--- config.mk ---
export PLATFORM = ihp-sg13g2
export DESIGN_NAME = key_conditioner
export DESIGN_NICKNAME = d
export VERILOG_FILES = /design/src/rtl/key_conditioner.sv
export SDC_FILE = /design/constraint.sdc
export NUM_CORES = 1
export LEC_CHECK = 0
export BUFFER_PORTS_ARGS = -buffer_cell sg13g2_buf_2
export CORE_AREA = 22 22 169 172
export DETAILED_ROUTE_END_ITERATION = 12
export DIE_AREA = 0 0 191 194
export PLACE_DENSITY_LB_ADDON = 0.1
export SLEW_MARGIN = 30
export SYNTH_ARGS = -nofsm -noshare
export SYNTH_HDL_FRONTEND = slang
export SYNTH_SLANG_ARGS = --single-unit
--- constraint.sdc ---
create_clock -name clk -period 5.85 [get_ports clk]
set_input_delay 1.755 -clock clk [delete_from_list [all_inputs] [get_ports clk]]
set_output_delay 1.755 -clock clk [all_outputs]
set_load 0.05 [all_outputs]
--- src/rtl/key_conditioner.sv ---
`default_nettype none
// ============================================================================
// Module   : key_conditioner
// Purpose  : Conditions four raw lane keys for the rhythm-game control logic.
//            Each lane has a metastability synchronizer, a counter-based
//            debouncer, one-cycle press/release pulses and a saturating
//            hold-time counter.
// Revision : 1.0 - initial release
// ----------------------------------------------------------------------------
// Parameters
//   DEBOUNCE_CYCLES : stable cycles needed to accept a level change (1..2^20-1)
//   SYNC_STAGES     : synchronizer depth (2..4)
//   HOLD_W          : width of each hold counter
// Ports
//   clk         in   1          game clock, rising edge
//   rst         in   1          asynchronous active-high reset
//   key_raw     in   4          raw key pins, 1 = pressed, bit i = lane i
//   key_level   out  4          debounced key state
//   key_press   out  4          one-cycle pulse on debounced rising edge
//   key_release out  4          one-cycle pulse on debounced falling edge
//   hold_cnt    out  4*HOLD_W   lane i at [i*HOLD_W +: HOLD_W]
// Configuration
//   KEY_HOLD_CNT_EN : when defined the hold counters are built; otherwise
//                     hold_cnt is tied to zero.
// ============================================================================
module key_conditioner #(
    parameter int DEBOUNCE_CYCLES = 20000,
    parameter int SYNC_STAGES     = 2,
    parameter int HOLD_W          = 16
) (
    input  logic                  clk,
    input  logic                  rst,
    input  logic [3:0]            key_raw,
    output logic [3:0]            key_level,
    output logic [3:0]            key_press,
    output logic [3:0]            key_release,
    output logic [4*HOLD_W-1:0]   hold_cnt
);

    localparam logic [19:0] c_DB_LAST = 20'(DEBOUNCE_CYCLES - 1);

    for (genvar i = 0; i < 4; i++) begin : g_lane
        logic [SYNC_STAGES-1:0] r_sync;
        logic [19:0]            r_db_cnt;
        logic                   r_level;
        logic                   r_press;
        logic                   r_release;
        logic                   w_sync;
        logic                   w_level_next;
        logic [19:0]            w_cnt_next;

        assign w_sync = r_sync[SYNC_STAGES-1];

        always_ff @(posedge clk or posedge rst) begin
            if (rst) begin
                r_sync <= '0;
            end else begin
                r_sync <= {r_sync[SYNC_STAGES-2:0], key_raw[i]};
            end
        end

        // Counter restarts whenever the synchronized input agrees with the
        // accepted level, so any bounce back restarts the stability window.
        always_comb begin
            w_level_next = r_level;
            w_cnt_next   = '0;
            if (w_sync != r_level) begin
                if (r_db_cnt == c_DB_LAST) begin
                    w_level_next = w_sync;
                end else begin
                    w_cnt_next = r_db_cnt + 20'd1;
                end
            end
        end

        // Pulses are derived from the next level so they line up with the
        // first cycle the new level is visible on key_level.
        always_ff @(posedge clk or posedge rst) begin
            if (rst) begin
                r_db_cnt  <= '0;
                r_level   <= 1'b0;
                r_press   <= 1'b0;
                r_release <= 1'b0;
            end else begin
                r_db_cnt  <= w_cnt_next;
                r_level   <= w_level_next;
                r_press   <= w_level_next & ~r_level;
                r_release <= ~w_level_next & r_level;
            end
        end

        assign key_level[i]   = r_level;
        assign key_press[i]   = r_press;
        assign key_release[i] = r_release;

`ifdef KEY_HOLD_CNT_EN
        logic [HOLD_W-1:0] r_hold;

        always_ff @(posedge clk or posedge rst) begin
            if (rst) begin
                r_hold <= '0;
            end else if (!w_level_next) begin
                r_hold <= '0;
            end else if (r_hold != {HOLD_W{1'b1}}) begin
                r_hold <= r_hold + 1'b1;
            end
        end

        assign hold_cnt[i*HOLD_W +: HOLD_W] = r_hold;
`else
        assign hold_cnt[i*HOLD_W +: HOLD_W] = '0;
`endif
    end

endmodule
`default_nettype wire

==> results of run 1 <==
## area by class of cell
type | instances | area (um2)
inverters | 18 | 98.0
tie cells | 64 | 464
flip-flops and latches | 100 | 4900
repair buffers | 48 | 379
clock inverters | 12 | 65.3
clock buffers | 17 | 749
fillers | 1267 | 11400
multi-input cells | 338 | 3590
## flip-flops by register name, indices dropped and copies added (netlist names)
register and flops:
g_lane.r_db_cnt 80, g_lane.r_level 4, g_lane.r_press 4, g_lane.r_release 4, g_lane.r_sync 8
## where the power goes
part	total [mW]	internal [mW]	switching (mW)
sequential	0.940	0.933	0.00616
clock	0.618	0.415	0.202
combinational	0.0677	0.00809	0.0595
## placed cells by master, fill, tap and decap left out, types with 15 or more instances in the layout
cell	netlist	final
and4_1	15	15
buf_1	93	31
buf_16	0	16
buf_2	14	17
dfrbpq_1	100	100
inv_1	18	30
nand2_1	17	17
nand3_1	29	29
nand4_1	31	31
nor2_1	67	67
o21ai_1	15	15
tielo	1	64
xnor2_1	22	22
xor2_1	34	34
## layer usage
layer / up-vias / wire length, um / track usage, %
Metal4: 0 / 77 / 0
Metal1: 1905 / - / -
Metal3: 29 / 6930 / 9.45
Metal2: 1616 / 7530 / 13.2
Metal5: - / 0 / 0
## stage by stage
stage	setup WS (ns)	hold WS, ns	cells
after CTS	3.15	0.199	597
after detailed placement	2.83	0.188	568
after floorplan	2.17	0.184	631
after global routing	3.05	0.202	597
final	3.18	0.194	597
after global placement	2.86	0.188	568
## cells by family (layout without fill, tap and decap cells)
logic type	Yosys count	count (layout)
compound gates	31	31
simple gates	238	238
mux	13	13
xor+xnor	56	56
other cells	1	64
flops	100	100
buf+inv	129	95
## final timing paths
path / startpoint / to / slack, ns / cells after the start
max in group clk: g_lane[2].r_level$_DFF_PP0_ / key_level[2] / 3.38 / 1
min in group asynchronous: rst / g_lane[0].r_level$_DFF_PP0_ / 1.76 / 2
worst min-delay path: g_lane[1].r_sync[0]$_DFF_PP0_ / g_lane[1].r_sync[1]$_DFF_PP0_ / 0.19 / 0
worst max register to register: g_lane[3].r_db_cnt[0]$_DFF_PP0_ / g_lane[3].r_db_cnt[17]$_DFF_PP0_ / 4.42 / 6
worst max-delay path: rst / g_lane[1].r_db_cnt[15]$_DFF_PP0_ / 3.18 / 6
worst min register to register: g_lane[1].r_sync[0]$_DFF_PP0_ / g_lane[1].r_sync[1]$_DFF_PP0_ / 0.19 / 0
==> implementation parameters, run 1 <==
Parameter                              Value

STA
  Final setup TNS ... 0 ns
  Tightest Pin Transition ... 0.384 ns
  RSZ-0062 raised after global routing ... no
  Highest achievable clock rate ... between 300 and 400 MHz
  Skew final ... between 0.006 and 0.007 ns
  Final critical-path share of the clock period ... a little under half
  Final number of hold-violating endpoints ... 0
  Period minus WS final ... between 2 and 3 ns
  Total setup violations reported at the end of the flow ... 0
  Number of max-fanout violations in the final report ... 1
  Worst rel slew slack ... approximately 85%
  Number of pins exceeding their max-slew limit in the final report ... 0

Die
  Core area ... about 22000 um2
  Die Y-Extent ... a little under 200 um
  Die outline area ... roughly 37000 um2
  Horizontal die dimension ... between 150 and 200 um
  Number of well taps ... 0
  I/O pin count ... 82
  Rows ... 39
  Initial Util ... a little over two fifths

Synth
  Netlist Area Pre-Place ... 9490 um2
  XOR/XNOR share of the synthesized area ... roughly 8.6%
  Most frequently used cell type in the post-synthesis netlist ... dfrbpq_1
  Synthesized-area fraction occupied by ao, oa, aoi and oai cells ... approximately 3.1%
  Part of the Yosys area used for sequential elements ... 51.6%
  Cell accounting for the most synthesized area ... dfrbpq_1
  Yosys warns ... 1
  Top-area cell type share of the netlist area ... 51.6%
  Synthesized-area fraction occupied by and/or/nand/nor cells ... roughly a quarter
  Number of distinct standard cells referenced by the synthesized netlist ... 30
  Most used DFF post-synth ... dfrbpq_1
  Ranking of synthesized cells by area ... dfrbpq_1 (52%), buf_1 (7.1%), xor2_1 (5.2%), nor2_1 (5.1%), nand4_1 (3.6%)
  Multiplexer fraction of the synthesized cell area ... roughly 2.5%
  Gate Count Post-Synth ... 568
  Syn_area_per_cell ... ~17 um2
  Commonest cells post-synth ... dfrbpq_1 (100), buf_1 (93), nor2_1 (67), xor2_1 (34), nand4_1 (31)
  Combinational family with the most area after synthesis ... simple AND/OR/NAND/NOR gates
  Register bit total from synthesis ... 100

Final layout
  Share of layout cells above drive strength 1 ... under 10%
  Total Nets Final ... between 500 and 600
  Share of the core filled with cells in the final layout ... 47.3%
  Antenna diode count ... 0
  Area added between synthesis and finish ... 7.95%
  Area of all placed cells without fillers ... about 10000 um2

Critical path
  CP Launch Type ... input pin
  Crit-path leading delay family ... buffers and inverters
  Longest individual stage delay on the worst path ... 0.24 ns
  Sum of buffers and inverters on the critical path ... 6
  Required time of the worst setup path ... 5.96 ns
  Cell-by-cell trace of the critical path ... buf_2 > inv_1 > buf_1 > buf_1 > buf_1 > buf_1
  Slowest stage cell, crit path ... buf_1
  Start-to-end type of the worst setup path ... in2async
  Nature of the critical path endpoint ... asynchronous set/reset pin
  Max FO, Critical Path ... 8
  Worst Path Arrival ... about 2.8 ns
  CP dominant cell by count ... buf_1

Clocking
  Count of H-tree levels built during CTS ... 4
  Longest Clk Path Bufs ... 2
  Worst-skew pair later-pin latency ... 0.30 ns
  Master cell of the clock root buffer ... buf_8
  TritonCTS Sinks ... 100
  Count of instances resized after the clock tree is built ... 0
  TritonCTS clock tree ... built
  Setup Fix Bufs, Post-CTS ... 0
  Register clock-pin slew on the reported worst setup and hold paths ... roughly 0.030 ns
  Hold buffers post-CTS ... 0
  Number of buffers added by the clock tree synthesis step ... 17

Placed design
  Final weighted congestion in routability-driven placement ... 0.553
  Placed Instance Area ... between 9000 and 10000 um2
  IO Port Bufs ... 17
  Detailed placement HPWL ... about 11000 um

Global routing
  Vias in the first global route ... ~3.8k
  GRT overflow ... 0
  Largest net degree at the start of global routing ... 17
  Global-route total usage across every layer ... between 5 and 6%
  Antenna violations before repair ... 0
  Wire length of the first global-routing pass ... approximately 24000 um

Drt
  Via Count ... around 3.6k
  Number of nets with antenna violations after detailed routing ... 0
  Detail-routed via count per cell ... slightly below 6
  Number of design rule violations left after detail routing ... 0
  Post-DR wirelength/cell ... between 20 and 25 um
  Initial DRC count ... 150
  Number of iterations in the first detailed-routing pass ... 4
  Routed WL ... between 10000 and 15000 um

Power and ir drop
  IR drop worst, VDD ... ~0.0017 V
  Total power density per cell area ... between 150 and 200 nW/um2
  Post-route total power ... about 1.6 mW
  Pleak ... approximately 760 nW

Run
  Number of maximum-capacitance constraint violations ... 0

Min path
  Tightest Hold Check Type ... reg2reg

Status
  Status ... complete, but fails checks
  Violations in the final reports ... fanout limit
No activity file was read; power rests on OpenSTA's default activity.
==> run 2, diff against run 1 <==
==> constraint.sdc (replaced) <==
create_clock -name clk -period 2.35 [get_ports clk]
set_input_delay 0.705 -clock clk [delete_from_list [all_inputs] [get_ports clk]]
set_output_delay 0.705 -clock clk [all_outputs]
set_load 0.05 [all_outputs]
==> run 2 against run 1 <==
  * The flow still finishes with violations (fanout limit)
  * Non-clock buffer count grew 5
  * Sequential power grew 150%
  * Critical path depth shrank 5
  * Count of clock-buffer cells in the layout is the same
  * Clock skew is essentially flat
  * Global-route usage shrank 0.17 points
  * Routed wire length shrank 2.9%
  * Register-to-register slack lost 3.4 ns
  * Critical endpoint is now key_level[1]
  * Largest cell class unchanged
  * Highest routed layer unchanged
==> implementation parameters, run 2 (synthesized netlist as in run 1, its figures left out) <==
Parameter                              Value

Status
  Status ... complete, but fails checks
  Violations in the final reports ... fanout limit

Power and ir drop
  Pleak ... 762 nW (+0.93%)
  Total power density per cell area ... 393 nW/um2 (+150%)
  IR drop worst, VDD ... 0.00719 V (+310%)

STA
  Tightest Pin Transition ... 0.326 ns (-0.0578 ns)
  Number of max-fanout violations in the final report ... 1 (unchanged)
  Final critical-path share of the clock period ... 60.9%
  Final number of hold-violating endpoints ... 0 (unchanged)
  Number of pins exceeding their max-slew limit in the final report ... 0 (unchanged)
  RSZ-0062 raised after global routing ... no
  Skew final ... 0.00566 ns (-0.000476 ns)
  Highest achievable clock rate ... approximately 700 MHz
  Period minus WS final ... approximately 1.4 ns
  Total setup violations reported at the end of the flow ... 0 (unchanged)
  Worst rel slew slack ... 87.0% (+2.3 points)
  Final setup TNS ... 0 ns (unchanged)

Run
  Number of maximum-capacitance constraint violations ... 0 (unchanged)

Die
  Rows ... 39 (unchanged)
  Core area ... 21700 um2 (unchanged)
  Number of well taps ... 0 (unchanged)
  Initial Util ... 43.8% (unchanged)
  Die Y-Extent ... 194 um (unchanged)
  Die outline area ... 37100 um2 (unchanged)
  Horizontal die dimension ... 191 um (unchanged)
  I/O pin count ... 82 (unchanged)

Critical path
  Setup crit start ... g_lane[1].r_level$_DFF_PP0_
  R2R depth ... 5 (-1)
  Cell-by-cell trace of the critical path ... buf_2
  Reg2reg start ... g_lane[3].r_db_cnt[0]$_DFF_PP0_
  Worst R2R Setup Slack ... 1.05 ns (-3.37 ns)
  Max FO, Critical Path ... 5 (-3)
  CP Launch Type ... flip-flop
  Start-to-end type of the worst setup path ... reg2out
  Longest individual stage delay on the worst path ... 0.24 ns (about the same)
  Slowest stage cell, crit path ... dfrbpq_1
  Sum of buffers and inverters on the critical path ... 1 (-5)
  Worst R2R End ... g_lane[3].r_db_cnt[16]$_DFF_PP0_
  Required time of the worst setup path ... 1.64 ns (-4.32 ns)
  Nature of the critical path endpoint ... output pin
  Worst Path Arrival ... 0.73 ns (-2.05 ns)
  Crit-path leading delay family ... flip-flops

Global routing
  Vias in the first global route ... 3702 (-2.6%)
  Global-route total usage across every layer ... 5.37% (-0.17 points)
  GRT overflow ... 0 (unchanged)
  Wire length of the first global-routing pass ... 22700 um (-3.7%)
  Antenna violations before repair ... 0 (unchanged)
  Largest net degree at the start of global routing ... 17 (unchanged)

Drt
  Metal4 wire length ... 103 um (+34%)
  Via Count ... 3499 (-1.4%)
  Initial DRC count ... 166 (+11%)
  Routed WL ... 14100 um (-2.9%)
  Metal3 wire length ... 6970 um (+0.61%)
  Post-DR wirelength/cell ... 23.4 um (-3.7%)
  Detail-routed via count per cell ... 5.81 (-2.3%)
  Number of nets with antenna violations after detailed routing ... 0 (unchanged)
  Number of design rule violations left after detail routing ... 0 (unchanged)
  Number of iterations in the first detailed-routing pass ... 4 (unchanged)
  Length of routed wiring on Metal2 ... 7040 um (-6.6%)

Placed design
  Final weighted congestion in routability-driven placement ... 0.561 (+1.5%)
  Number of cells after detailed placement ... 573 (+0.88%)
  Detailed placement HPWL ... 10800 um (-2.1%)
  IO Port Bufs ... 17 (unchanged)

Min path
  End of the worst hold path ... g_lane[0].r_sync[1]$_DFF_PP0_
  Launch point of the worst hold path ... g_lane[0].r_sync[0]$_DFF_PP0_
  Number of instances on the worst hold path ... 0 (unchanged)
  Tightest Hold Check Type ... reg2reg

Clocking
  TritonCTS clock tree ... built
  Setup Fix Bufs, Post-CTS ... 0 (unchanged)
  TritonCTS Sinks ... 100 (unchanged)
  Count of instances resized after the clock tree is built ... 0 (unchanged)
  Count of H-tree levels built during CTS ... 4 (unchanged)
  Worst-skew pair later-pin latency ... 0.30 ns (about the same)
  Number of buffers added by the clock tree synthesis step ... 17 (unchanged)
  Master cell of the clock root buffer ... buf_8
  Longest Clk Path Bufs ... 2 (unchanged)
  Hold buffers post-CTS ... 0 (unchanged)
  Register clock-pin slew on the reported worst setup and hold paths ... 0.03 ns (about the same)

Final layout
  Layout fillers ... 1237 (-2.4%)
  Largest registers ... g_lane.r_db_cnt x80, g_lane.r_sync x8
  Total Nets Final ... 598 (+0.84%)
  Most frequent cells in the layout ... dfrbpq_1 (100), nor2_1 (67), tielo (64)
  Share of the core filled with cells in the final layout ... 47.5% (+0.18 points)
  Area added between synthesis and finish ... 8.37%
  Number of flip-flops under the largest register name ... 80 (unchanged)
  Most common cell after layout, fill and taps aside ... dfrbpq_1
  Share of layout cells above drive strength 1 ... 6.31% (+0.28 points)
  Number of non-filler instances in the completed layout ... 602 (+0.84%)
  Antenna diode count ... 0 (unchanged)
  Most flops, register ... g_lane.r_db_cnt
## run 2: per-layer routing
layer   part of all wire (%)  global-route usage, %  vias up
Metal5                     0                      0        -
Metal4                  0.73                      0        0
Metal3                    49                   9.32       26
Metal2                    50                   12.5     1556
Metal1                     -                      -     1917
## run 2: cell type report
| class | count | area (um2) | share of cell area, % |
|---|---|---|---|
| sequential | 100 | 4900 | 47.6 |
| tie | 64 | 464 | 4.52 |
| clock buffer | 17 | 749 | 7.28 |
| clock inverter | 12 | 65.3 | 0.635 |
| timing repair buffer | 53 | 417 | 4.06 |
| inverter | 18 | 99.8 | 0.970 |
| multi-input combinational | 338 | 3590 | 34.9 |
## run 2: worst max path at each step
stage / cells after the start / endpoint
3_3_place_gp: 5 / g_lane[3].r_db_cnt[4]$_DFF_PP0_
6_report: 1 / key_level[1]
3_5_place_dp: 5 / g_lane[3].r_db_cnt[4]$_DFF_PP0_
4_1_cts: 1 / key_level[1]
2_1_floorplan: 1 / g_lane[0].r_db_cnt[0]$_DFF_PP0_
5_1_grt: 1 / key_level[1]
## run 2: report_power, final
group	internal [mW]	switching, mW
clock network	1.03	0.503
registers	2.32	0.0141
logic	0.0216	0.149
total	3.38	0.666
## run 2: metrics by stage
stage / setup WS [ns] / hold slack, ns / total power, mW / instance area [um2]
floorplan: 0.563 / 0.184 / 2.52 / 9950
finish: 0.918 / 0.192 / 4.05 / 10300
CTS: 0.892 / 0.192 / 4.07 / 10300
detailed placement: 0.836 / 0.184 / 2.52 / 9470
global route: 0.833 / 0.197 / 4.16 / 10300
global placement: 0.831 / 0.186 / 2.52 / 9470
